## src/rtl/coerencia_pkg.sv

```systemverilog
// Shared encodings for the snooping coherence controller: line states, bus messages,
// processor ops and the controller FSM states.
package coerencia_pkg;

   typedef enum logic [1:0] {
      LINHA_I = 2'b00,
      LINHA_M = 2'b01,
      LINHA_S = 2'b10,
      LINHA_E = 2'b11
   } linha_t;

   typedef enum logic [1:0] {
      MSG_INVALIDAR  = 2'b00,
      MSG_READ_MISS  = 2'b01,
      MSG_WRITE_MISS = 2'b10,
      MSG_SEM        = 2'b11
   } msg_t;

   typedef enum logic [1:0] {
      OP_READ_HIT   = 2'b00,
      OP_READ_MISS  = 2'b01,
      OP_WRITE_HIT  = 2'b10,
      OP_WRITE_MISS = 2'b11
   } op_t;

   typedef enum logic {
      OCIOSO     = 1'b0,
      ESPERA_BUS = 1'b1
   } fsm_t;

endpackage

```

## src/rtl/transicao_emissor.sv

```systemverilog
// Processor-side coherence function: (line state, op, shared) -> (new state, bus msg,
// writeBack, erro). COERENCIA_MESI_EN adds the E state.
module transicao_emissor
   import coerencia_pkg::*;
(
   input  linha_t estado_i,
   input  op_t    op_i,
   input  logic   compartilhado_i,
   output linha_t novo_o,
   output msg_t   msg_o,
   output logic   wb_o,
   output logic   erro_o
);

   linha_t ler_novo;

`ifdef COERENCIA_MESI_EN
   assign ler_novo = compartilhado_i ? LINHA_S : LINHA_E;
`else
   logic compartilhado_unused;
   assign compartilhado_unused = compartilhado_i;
   assign ler_novo = LINHA_S;
`endif

   always_comb begin
      novo_o = estado_i;
      msg_o  = MSG_SEM;
      wb_o   = 1'b0;
      erro_o = 1'b0;
      case (estado_i)
         LINHA_I: begin
            case (op_i)
               OP_READ_MISS:  begin novo_o = ler_novo; msg_o = MSG_READ_MISS; end
               OP_WRITE_MISS: begin novo_o = LINHA_M; msg_o = MSG_WRITE_MISS; end
               OP_WRITE_HIT:  erro_o = 1'b1;
               default: ;
            endcase
         end
         LINHA_M: begin
            case (op_i)
               OP_READ_MISS:  begin novo_o = LINHA_S; msg_o = MSG_READ_MISS; wb_o = 1'b1; end
               OP_WRITE_MISS: begin novo_o = LINHA_M; msg_o = MSG_WRITE_MISS; wb_o = 1'b1; end
               default: ;
            endcase
         end
         LINHA_S: begin
            case (op_i)
               OP_READ_MISS:  begin novo_o = LINHA_S; msg_o = MSG_READ_MISS; end
               OP_WRITE_HIT:  begin novo_o = LINHA_M; msg_o = MSG_INVALIDAR; end
               OP_WRITE_MISS: begin novo_o = LINHA_M; msg_o = MSG_WRITE_MISS; end
               default: ;
            endcase
         end
`ifdef COERENCIA_MESI_EN
         LINHA_E: begin
            // exclusive-clean: a write upgrades silently, no bus traffic needed
            case (op_i)
               OP_WRITE_HIT:  novo_o = LINHA_M;
               OP_READ_MISS:  begin novo_o = ler_novo; msg_o = MSG_READ_MISS; end
               OP_WRITE_MISS: begin novo_o = LINHA_M; msg_o = MSG_WRITE_MISS; end
               default: ;
            endcase
         end
`endif
         default: ;
      endcase
   end

endmodule

```

## src/rtl/coerencia_snoop_n.sv

```systemverilog
// Snooping MSI/MESI coherence controller for one private cache; COERENCIA_MESI_EN enables MESI.
// state      | meaning
// OCIOSO     | idle, accepts processor requests, local ops complete here
// ESPERA_BUS | bus message posted, waiting for bus_ack to commit the new line state
module coerencia_snoop_n
   import coerencia_pkg::*;
#(
   parameter  int NUM_LINHAS = 4,
   localparam int IDX_W      = $clog2(NUM_LINHAS)
)(
   input  logic             clock,
   input  logic             resetn,
   input  logic             proc_valid,
   input  logic [1:0]       proc_op,
   input  logic [IDX_W-1:0] proc_idx,
   output logic             proc_ready,
   output logic             proc_done,
   output logic             erro,
   output logic             bus_valid,
   output logic [1:0]       bus_msg,
   output logic [IDX_W-1:0] bus_idx,
   input  logic             bus_ack,
   input  logic             bus_compartilhado,
   input  logic             snoop_valid,
   input  logic [1:0]       snoop_msg,
   input  logic [IDX_W-1:0] snoop_idx,
   output logic             snoop_compartilhado,
   output logic             writeBack,
   input  logic [IDX_W-1:0] consulta_idx,
   output logic [1:0]       consulta_estado
);

   fsm_t             estado_q;
   linha_t           tabela_q [NUM_LINHAS];
   linha_t           tabela_d [NUM_LINHAS];
   logic [IDX_W-1:0] pend_idx_q;
   linha_t           pend_orig_q;
   op_t              pend_op_q;
   logic             bus_valid_q;
   msg_t             bus_msg_q;
   logic [IDX_W-1:0] bus_idx_q;
   logic             proc_done_q;
   logic             erro_q;
   logic             wb_q;

   linha_t te_estado;
   op_t    te_op;
   linha_t te_novo;
   msg_t   te_msg;
   logic   te_wb;
   logic   te_erro;
   logic   aceita;
   logic   commit;
   logic   wb_snoop;
   msg_t   snoop_m;

   assign proc_ready = (estado_q == OCIOSO) && !(snoop_valid && (snoop_idx == proc_idx));
   assign aceita     = proc_valid && proc_ready;
   assign commit     = (estado_q == ESPERA_BUS) && bus_ack;
   assign snoop_m    = msg_t'(snoop_msg);

   // One evaluator serves both phases: request decode when idle, final state at ack
   // (where MESI needs bus_compartilhado) when waiting.
   assign te_estado = (estado_q == ESPERA_BUS) ? pend_orig_q : tabela_q[proc_idx];
   assign te_op     = (estado_q == ESPERA_BUS) ? pend_op_q : op_t'(proc_op);

   transicao_emissor u_transicao (
      .estado_i        (te_estado),
      .op_i            (te_op),
      .compartilhado_i (bus_compartilhado),
      .novo_o          (te_novo),
      .msg_o           (te_msg),
      .wb_o            (te_wb),
      .erro_o          (te_erro)
   );

   always_comb begin
      tabela_d = tabela_q;
      wb_snoop = 1'b0;
      if (snoop_valid) begin
         case (tabela_q[snoop_idx])
            LINHA_M: begin
               if (snoop_m == MSG_READ_MISS) begin
                  tabela_d[snoop_idx] = LINHA_S;
                  wb_snoop            = 1'b1;
               end else if (snoop_m == MSG_WRITE_MISS) begin
                  tabela_d[snoop_idx] = LINHA_I;
                  wb_snoop            = 1'b1;
               end
            end
            LINHA_S: begin
               if (snoop_m == MSG_WRITE_MISS || snoop_m == MSG_INVALIDAR)
                  tabela_d[snoop_idx] = LINHA_I;
            end
            LINHA_E: begin
               if (snoop_m == MSG_READ_MISS)
                  tabela_d[snoop_idx] = LINHA_S;
               else if (snoop_m == MSG_WRITE_MISS || snoop_m == MSG_INVALIDAR)
                  tabela_d[snoop_idx] = LINHA_I;
            end
            default: ;
         endcase
      end
      if (aceita && (te_msg == MSG_SEM))
         tabela_d[proc_idx] = te_novo;
      // commit is applied last so it overrides a same-cycle snoop on the pending line
      if (commit)
         tabela_d[pend_idx_q] = te_novo;
   end

   always_ff @(posedge clock) begin
      if (!resetn) begin
         estado_q    <= OCIOSO;
         for (int i = 0; i < NUM_LINHAS; i++)
            tabela_q[i] <= LINHA_I;
         pend_idx_q  <= '0;
         pend_orig_q <= LINHA_I;
         pend_op_q   <= OP_READ_HIT;
         bus_valid_q <= 1'b0;
         bus_msg_q   <= MSG_SEM;
         bus_idx_q   <= '0;
         proc_done_q <= 1'b0;
         erro_q      <= 1'b0;
         wb_q        <= 1'b0;
      end else begin
         tabela_q    <= tabela_d;
         proc_done_q <= 1'b0;
         erro_q      <= 1'b0;
         wb_q        <= wb_snoop | (aceita & te_wb);
         case (estado_q)
            OCIOSO: begin
               if (aceita) begin
                  if (te_msg == MSG_SEM) begin
                     proc_done_q <= 1'b1;
                     erro_q      <= te_erro;
                  end else begin
                     estado_q    <= ESPERA_BUS;
                     pend_idx_q  <= proc_idx;
                     pend_orig_q <= tabela_q[proc_idx];
                     pend_op_q   <= op_t'(proc_op);
                     bus_valid_q <= 1'b1;
                     bus_msg_q   <= te_msg;
                     bus_idx_q   <= proc_idx;
                  end
               end
            end
            ESPERA_BUS: begin
               if (bus_ack) begin
                  estado_q    <= OCIOSO;
                  bus_valid_q <= 1'b0;
                  bus_msg_q   <= MSG_SEM;
                  proc_done_q <= 1'b1;
               end
            end
            default: estado_q <= OCIOSO;
         endcase
      end
   end

   assign proc_done           = proc_done_q;
   assign erro                = erro_q;
   assign bus_valid           = bus_valid_q;
   assign bus_msg             = bus_msg_q;
   assign bus_idx             = bus_idx_q;
   assign writeBack           = wb_q;
   assign snoop_compartilhado = snoop_valid && (tabela_q[snoop_idx] != LINHA_I);
   assign consulta_estado     = tabela_q[consulta_idx];

endmodule
```

## config.mk

```make
export PLATFORM = asap7
export DESIGN_NAME = coerencia_snoop_n
export DESIGN_NICKNAME = d
export VERILOG_FILES = /design/src/rtl/coerencia_pkg.sv /design/src/rtl/transicao_emissor.sv /design/src/rtl/coerencia_snoop_n.sv
export SDC_FILE = /design/constraint.sdc
export NUM_CORES = 1
export LEC_CHECK = 0
export BUFFER_PORTS_ARGS = -buffer_cell BUFx2_ASAP7_75t_R
export CELL_PAD_IN_SITES_DETAIL_PLACEMENT = 1
export CELL_PAD_IN_SITES_GLOBAL_PLACEMENT = 1
export CORE_MARGIN = 2
export CORE_UTILIZATION = 45
export CORNER = TC
export CTS_CLUSTER_SIZE = 30
export DETAILED_ROUTE_END_ITERATION = 8
export GPL_TIMING_DRIVEN = 0
export PLACE_DENSITY = 0.89
export SYNTH_ARGS = -nofsm -noshare
export SYNTH_HDL_FRONTEND = slang
export SYNTH_SLANG_ARGS = --single-unit
```

## constraint.sdc

```tcl
# times in ps, capacitances in fF
create_clock -name clock -period 530 [get_ports clock]
set_input_delay 26.5 -clock clock [delete_from_list [all_inputs] [get_ports clock]]
set_output_delay 26.5 -clock clock [all_outputs]
set_load 0.5 [all_outputs]
```

Word-level counts from Yosys, hierarchy flattened
Index checks and enable logic that the tools add are counted.
Widths: inputs -> output; s select.
{"block": "classes", "magnitude_cmp": 7, "n_eq_ne": 15, "mux": 56, "bitwise_logic": 16, "n_reduce_logical": 20}
{"op": "$mux 8", "count": 7}
{"op": "$mux 2", "count": 14}
{"op": "$pmux 2 s2", "count": 6}
{"op": "$pmux 8 s3", "count": 1}
{"op": "$bwmux 8", "count": 2}
{"op": "$mux 1", "count": 16}
{"op": "$eq 2x2->1 const B", "count": 7}
{"op": "$bmux 2 s2", "count": 3}
{"op": "$demux 2 s2", "count": 3}
{"op": "$ge 3x3->1 const B", "count": 4}
{"op": "$not 2->3", "count": 4}
{"op": "$logic_and 1x1->1", "count": 9}
{"op": "$lt 3x1->1 const B", "count": 3}
{"op": "$and 8x8->8", "count": 1}
{"op": "$eq 2x1->1 const B", "count": 4}
{"op": "$not 8->8", "count": 1}
{"op": "$ne 2x2->1 const B", "count": 3}
{"op": "$pmux 1 s2", "count": 3}
{"op": "$pmux 2 s3", "count": 1}
{"op": "$reduce_and 3->1", "count": 2}
{"op": "$reduce_or 2->1", "count": 3}
{"op": "$not 1->1", "count": 5}
{"op": "$reduce_or 5->1", "count": 1}
{"op": "$and 4x4->4", "count": 1}
{"op": "other kinds (9)", "count": 10}
{"block": "totals", "reg_bits": 21, "in_bits": 16, "output_inout_bits": 12, "word_cells": 127}

Depth between registers and ports, before layout
{"block": "depth", "word_depth": 15, "depth_mapped": 10, "ltp_nobuf": 7}

Cells and area by module
A second synthesis with hierarchy kept.
{"block": "hier_totals", "hier_cells": 215, "hier_area_um2": 24.567}
{"module": "coerencia_snoop_n", "n_inst": 1, "cells_each": 198, "area_each_um2": 23.080, "seq_area_each_um2": 6.124}
{"module": "transicao_emissor", "n_inst": 1, "cells_each": 17, "area_each_um2": 1.487, "seq_area_each_um2": 0.000}

Worst setup path after synthesis
OpenSTA, ideal clock, no wires.
{"block": "synth_timing", "path_type": "register to register", "start": "reg tabela_q[3] (netlist name)", "end": "reg pend_orig_q[0]", "arrival_ps": 259.3, "path_slack_ps": 250.6, "stages_incl_launch_ff": 10, "path_buffers": 2, "period_less_slack_ps": 279.4, "cell_sequence": "DFFHQNx1 -> AND2x4 -> AO211x2 -> AO221x1 -> AND3x1 -> BUFx6f -> NAND2x2 -> BUFx6f -> NAND2x1 -> OA211x2"}
{"block": "synth_via", "elab_chain_cells": 10}
{"item": "from (decl)", "line": "coerencia_snoop_n.sv:34", "text": "linha_t tabela_q [NUM_LINHAS];"}
{"item": "from (signal assigned)", "line": "coerencia_snoop_n.sv:126", "text": "tabela_q <= tabela_d;"}
{"item": "$bmux 2 s2 *", "line": "coerencia_snoop_n.sv:64", "text": "assign te_estado = (estado_q == ESPERA_BUS) ? pend_orig_q : tabela_q[proc_idx];"}
{"item": "$mux 2 (implied by the code) * (2 in series)", "line": "coerencia_snoop_n.sv:64"}
{"item": "$mux 2 *", "line": "coerencia_snoop_n.sv:64"}
{"item": "$eq 2x1->1 or $logic_not 2->1 (tied branches)", "line": "transicao_emissor.sv:30", "text": "case (estado_i)"}
{"item": "$reduce_or 2->1 (no line)"}
{"item": "$pmux 2 s2 *", "line": "transicao_emissor.sv:30"}
{"item": "$eq 2x2->1 *", "line": "coerencia_snoop_n.sv:133", "text": "if (te_msg == MSG_SEM) begin"}
{"item": "$not 1->1 (no line) *"}
{"item": "$reduce_and 3->1 (no line) *"}
{"item": "to (signal assigned)", "line": "coerencia_snoop_n.sv:139", "text": "pend_orig_q <= tabela_q[proc_idx];"}
{"item": "to (decl)", "line": "coerencia_snoop_n.sv:37", "text": "linha_t pend_orig_q;"}
Mark *: on every way between the ends. The rest lies on a longest branch, timed or not. The select of a mux whose other input is x is not followed.
A chain may end at the register's enable or synchronous reset.

Final worst setup path
{"block": "layout_timing", "start": "reg estado_q", "end": "reg tabela_q[6] (netlist name)"}
{"block": "layout_via", "elab_chain_cells": 9}
{"item": "from (decl)", "line": "coerencia_snoop_n.sv:33", "text": "fsm_t estado_q;"}
{"item": "from (signal assigned)", "line": "coerencia_snoop_n.sv:113", "text": "estado_q <= OCIOSO;"}
{"item": "from (signal assigned)", "line": "coerencia_snoop_n.sv:137", "text": "estado_q <= ESPERA_BUS;"}
{"item": "from (signal assigned)", "line": "coerencia_snoop_n.sv:149", "text": "estado_q <= OCIOSO;"}
{"item": "$mux 2 (on tied branches)", "line": "coerencia_snoop_n.sv:65, coerencia_snoop_n.sv:64"}
{"item": "$eq 2x2->1 (tied with other cells)", "line": "transicao_emissor.sv:32, transicao_emissor.sv:40, transicao_emissor.sv:47"}
{"item": "$pmux 2 s3 (tied with other cells)", "line": "transicao_emissor.sv:47", "text": "case (op_i)"}
{"item": "$pmux 2 s2 (on tied branches)", "line": "transicao_emissor.sv:30, transicao_emissor.sv:47"}
{"item": "$eq 2x2->1 or $pmux 2 s2 (tied branches)", "line": "coerencia_snoop_n.sv:104, transicao_emissor.sv:30"}
{"item": "$logic_and 1x1->1 or $bwmux 8 (tied branches)", "line": "coerencia_snoop_n.sv:104, coerencia_snoop_n.sv:105"}
{"item": "$mux 8", "line": "coerencia_snoop_n.sv:104", "text": "if (aceita && (te_msg == MSG_SEM))"}
{"item": "$bwmux 8", "line": "coerencia_snoop_n.sv:108", "text": "tabela_d[pend_idx_q] = te_novo;"}
{"item": "$mux 8 *", "line": "coerencia_snoop_n.sv:107", "text": "if (commit)"}
Mark *: on every way between the ends. The rest lies on a longest branch, timed or not.

==> summary.txt <==
Outcome
  • Outcome: complete, no violations

Timing
  • Total negative slack for setup checks: 0 ps
  • Share of the clock period used by the worst path after layout: around 57%
  • Hold violation count in the final report: 0
  • Final Skew: roughly 5.4 ps
  • RSZ-0062 raised after global routing: no
  • WHS: roughly 2.7 ps
  • Number of max-slew violations in the final report: 0
  • Actual transition at the worst max-transition pin: 60.9 ps
  • Final critical-path required period: between 300 and 400 ps
  • Worst slew margin relative to its limit: approximately 81%
  • Final count of negative-setup-slack endpoints: 0
  • Max Fclk: approximately 3.3 GHz

Placed design
  • GPL Wtd Cong: roughly 0.54
  • Post-detailed-placement cell area: between 20 and 30 sq um
  • Placed Instances: ~280
  • Port bufs: 23
  • Estimated wirelength of the detail-placed design: about 440 um

Synth
  • Synth unique cells: 33
  • Total of warnings raised by yosys: 1
  • Synthesized area: 24.1 sq um
  • Top-area cell type share of the netlist area: between 20% and 30%
  • Mean Syn Cell Area: 0.121 sq um
  • Post-Syn Nets: roughly 220
  • Fraction of the yosys area taken by sequential cells: 25.4%
  • Share of flip-flops with an asynchronous set or reset after synthesis: 0%
  • Number of flip-flops and latches in the synthesized netlist: 21
  • Library cell occupying the most area in the post-synthesis netlist: DFFHQNx1_ASAP7_75t_R
  • Number of instances in the synthesized netlist: 200
  • Flip-flop cell with the highest count after synthesis: DFFHQNx1_ASAP7_75t_R
  • Dominant cell by count in the synthesized netlist: NAND2x1_ASAP7_75t_R
  • Main area contributors after synthesis: DFFHQNx1_ASAP7_75t_R (25%), NAND2x1_ASAP7_75t_R (9.1%), OA211x2_ASAP7_75t_R (7.7%)
  • Most instantiated cells after synthesis: NAND2x1_ASAP7_75t_R (25), INVx1_ASAP7_75t_R (24), DFFHQNx1_ASAP7_75t_R (21)

Die
  • DIE AREA: about 130 sq um
  • Height of the chip: between 10 and 15 um
  • Initial core utilization: a little under half
  • Site Rows: 26
  • I/O pins: 28
  • Die width: 11.3 um
  • Total core area: roughly 50 sq um

GRT
  • Maximum number of pins on one net before global-route repair: 14
  • Number of global-route vias before repair: about 1800
  • Overall overflow remaining after global route: 0
  • Wire length of the first global-routing pass: between 800 and 900 um
  • Overall Global Routing Usage: 5.27%

Route
  • Post-DRT Antenna Nets: 0
  • Highest metal layer with signal wires: M5
  • DRC Markers: 0
  • Average routed wire per standard cell: between 1.5 and 2 um
  • Total wire length: 543 um
  • M4 WL post-DR: between 30 and 40 um
  • Vias after detailed routing: 1860
  • Routed M3 length: between 200 and 300 um
  • Via density: about 6.6
  • Detailed-routing wirelength on M2: 214 um
  • Pre-antenna DRT Iters: 2
  • Drt initial violations: 51

Min path
  • Worst hold path stage count: 2
  • Class of the worst hold path: in2reg

Critical path
  • Arrival @ worst endpoint: 347 ps
  • Slowest cell on the critical path: DFFHQNx1_ASAP7_75t_R
  • Worst Setup End Kind: register
  • Element type at the critical path start: register
  • Critical path required time: around 570 ps
  • Worst path cell trace: INVx1 > BUFx3 > OR2x2 > AO22x1 > AND4x1 > OAI22x1 > AOI211x1 > OA21x2
  • Category of the most critical setup path: reg2reg
  • Critical path peak fanout: 10
  • Number of cells on the worst reg-to-reg path: 8
  • Largest incremental delay on the critical path: 74 ps

Final layout
  • Signed area change from the synthesized netlist to the final layout: 16.3%
  • Antenna Cells: 0
  • Post-layout util: approximately 55%
  • Cell area after layout: between 20 and 30 sq um
  • Post-Layout Cell Count: 280
  • Share of final-layout standard cells stronger than drive strength 1: 43.0%
  • Final net count: around 250

CTS
  • Root buffer cell: BUFx2_ASAP7_75t_R
  • H-tree depth: 1
  • Count of instances resized after the clock tree is built: 0
  • Number of clock buffers inserted by TritonCTS: 3
  • Clk Latency, worst-skew pair: 51 ps
  • Clk pin slew, worst setup/hold paths: around 40 ps
  • Number of sinks on the clock net: 21
  • Longest Clk Path Bufs: 2
  • TritonCTS clock tree: done

Power
  • Switching share of total power: a little under a third
  • Proportion of power drawn by the clock network: 28.1%
  • Static power due to leakage: 24.4 nW
  • Peak ir drop on the vdd network: around 1600 uV
  • Combinational cell fraction of total power: about a third
  • Cell Int Power: slightly above 0.1 mW
  • Fraction of power consumed by sequential logic: 37.8%
  • Pwr Density: 5210 nW/um^2
  • NetSw: between 0.04 and 0.05 mW

Job
  • Number of max-cap violations: 0
-- through the flow --
| stage | setup slack [ps] | total power [mW] |
|---|---|---|
| finish | 226 | 0.146 |
| global route | 213 | 0.150 |
| CTS | 228 | 0.147 |
| detailed placement | 229 | 0.107 |
| global placement | 229 | 0.106 |
| floorplan | 251 | 0.0971 |
-- state kept, by name, indices dropped and copies added (netlist names) --
signal       count
erro             1
bus_idx          2
writeBack        1
bus_msg          2
estado_q         1
bus_valid        1
pend_op_q        2
tabela_q         8
proc_done        1
pend_orig_q      2
-- path summary, 6_finish.rpt --
check / from / end / slack, ps
worst min register to register: bus_msg[1]$_SDFFE_PN1P_ / bus_msg[1]$_SDFFE_PN1P_ / 73
worst min-delay path: proc_op[0] / pend_op_q[0]$_SDFFE_PN0P_ / 3
worst max-delay path: estado_q$_SDFF_PN0_ / tabela_q[6]$_SDFF_PN0_ / 226
worst max register to register: estado_q$_SDFF_PN0_ / tabela_q[6]$_SDFF_PN0_ / 226
-- worst max-delay path: cells and delay by family (launching register included) --
| family | cells | cell delay, ps |
|---|---|---|
| buffers and inverters | 2 | 52 |
| AOI/OAI and AO/OA | 4 | 99 |
| DFF | 1 | 74 |
| and+or+nand+nor | 2 | 70 |
-- layer usage --
metal  up-vias  global-route usage [%]
M1         752                       -
M2        1009                    11.0
M3          79                    11.1
M4          20                    1.31
M5           0                    2.07
M6           0                       0
M7           -                       0
-- cells in the final DEF, fill, tap and decap left out --
cell type / synthesis / final
XNOR2x2_ASAP7_75t_R: 1 / 1
BUFx6f_ASAP7_75t_R: 4 / 4
OAI22x1_ASAP7_75t_R: 1 / 1
AO211x2_ASAP7_75t_R: 4 / 4
DFFHQNx1_ASAP7_75t_R: 21 / 21
AND2x4_ASAP7_75t_R: 3 / 3
NOR3x1_ASAP7_75t_R: 1 / 1
OR3x1_ASAP7_75t_R: 5 / 5
AO33x2_ASAP7_75t_R: 1 / 1
AO21x1_ASAP7_75t_R: 19 / 19
AND3x1_ASAP7_75t_R: 4 / 4
INVx3_ASAP7_75t_R: 1 / 1
AOI21x1_ASAP7_75t_R: 1 / 1
BUFx3_ASAP7_75t_R: 2 / 2
OA22x2_ASAP7_75t_R: 1 / 1
XOR2x2_ASAP7_75t_R: 3 / 3
OA31x2_ASAP7_75t_R: 3 / 3
AO221x1_ASAP7_75t_R: 2 / 2
AO32x1_ASAP7_75t_R: 2 / 2
OA211x2_ASAP7_75t_R: 16 / 16
OAI21x1_ASAP7_75t_R: 2 / 2
AOI211x1_ASAP7_75t_R: 6 / 6
AND4x1_ASAP7_75t_R: 7 / 7
AND2x2_ASAP7_75t_R: 16 / 16
OR2x2_ASAP7_75t_R: 4 / 4
AO22x1_ASAP7_75t_R: 1 / 1
BUFx2_ASAP7_75t_R: 3 / 30
NAND2x2_ASAP7_75t_R: 1 / 1
INVx1_ASAP7_75t_R: 24 / 24
INVx2_ASAP7_75t_R: 1 / 1
BUFx24_ASAP7_75t_R: 0 / 1
NAND2x1_ASAP7_75t_R: 25 / 25
OA21x2_ASAP7_75t_R: 6 / 6
NOR2x1_ASAP7_75t_R: 9 / 9
-- cell families (layout without fill, tap and decap cells) --
group                     after synthesis  after routing  synth area share, %
and+or+nand+nor                        75             75                 28.9
AOI/OAI and AO/OA                      65             65                 34.1
buffers and inverters                  35             63                 8.95
DFF                                    21             21                 25.4
xor gates and xnor gates                4              4                 2.66
-- power by group through the flow --
stage | Combinational (mW) | Sequential (mW) | Clock (mW)
2_1_floorplan | 0.0402 | 0.0569 | 0
3_3_place_gp | 0.0489 | 0.0573 | 0
3_5_place_dp | 0.0493 | 0.0574 | 0
4_1_cts | 0.0498 | 0.0552 | 0.0415
5_1_grt | 0.0521 | 0.0554 | 0.0426
6_report | 0.0498 | 0.0552 | 0.0410
-- layout make-up --
class	instances	area [sq um]
flip-flops and latches	21	6.12
multi-input cells	144	15.8
repair buffers	24	1.75
fillers	393	22.8
well taps	52	1.52
clock buffers	4	0.656
inverters	26	1.18
plain buffers	9	0.977
-- timing repair --
item                                   CTS  global route
endpoints found under the hold margin    1             0
hold buffers                             1             0
setup buffers                            0             0
No activity file was read; power rests on OpenSTA's default activity.
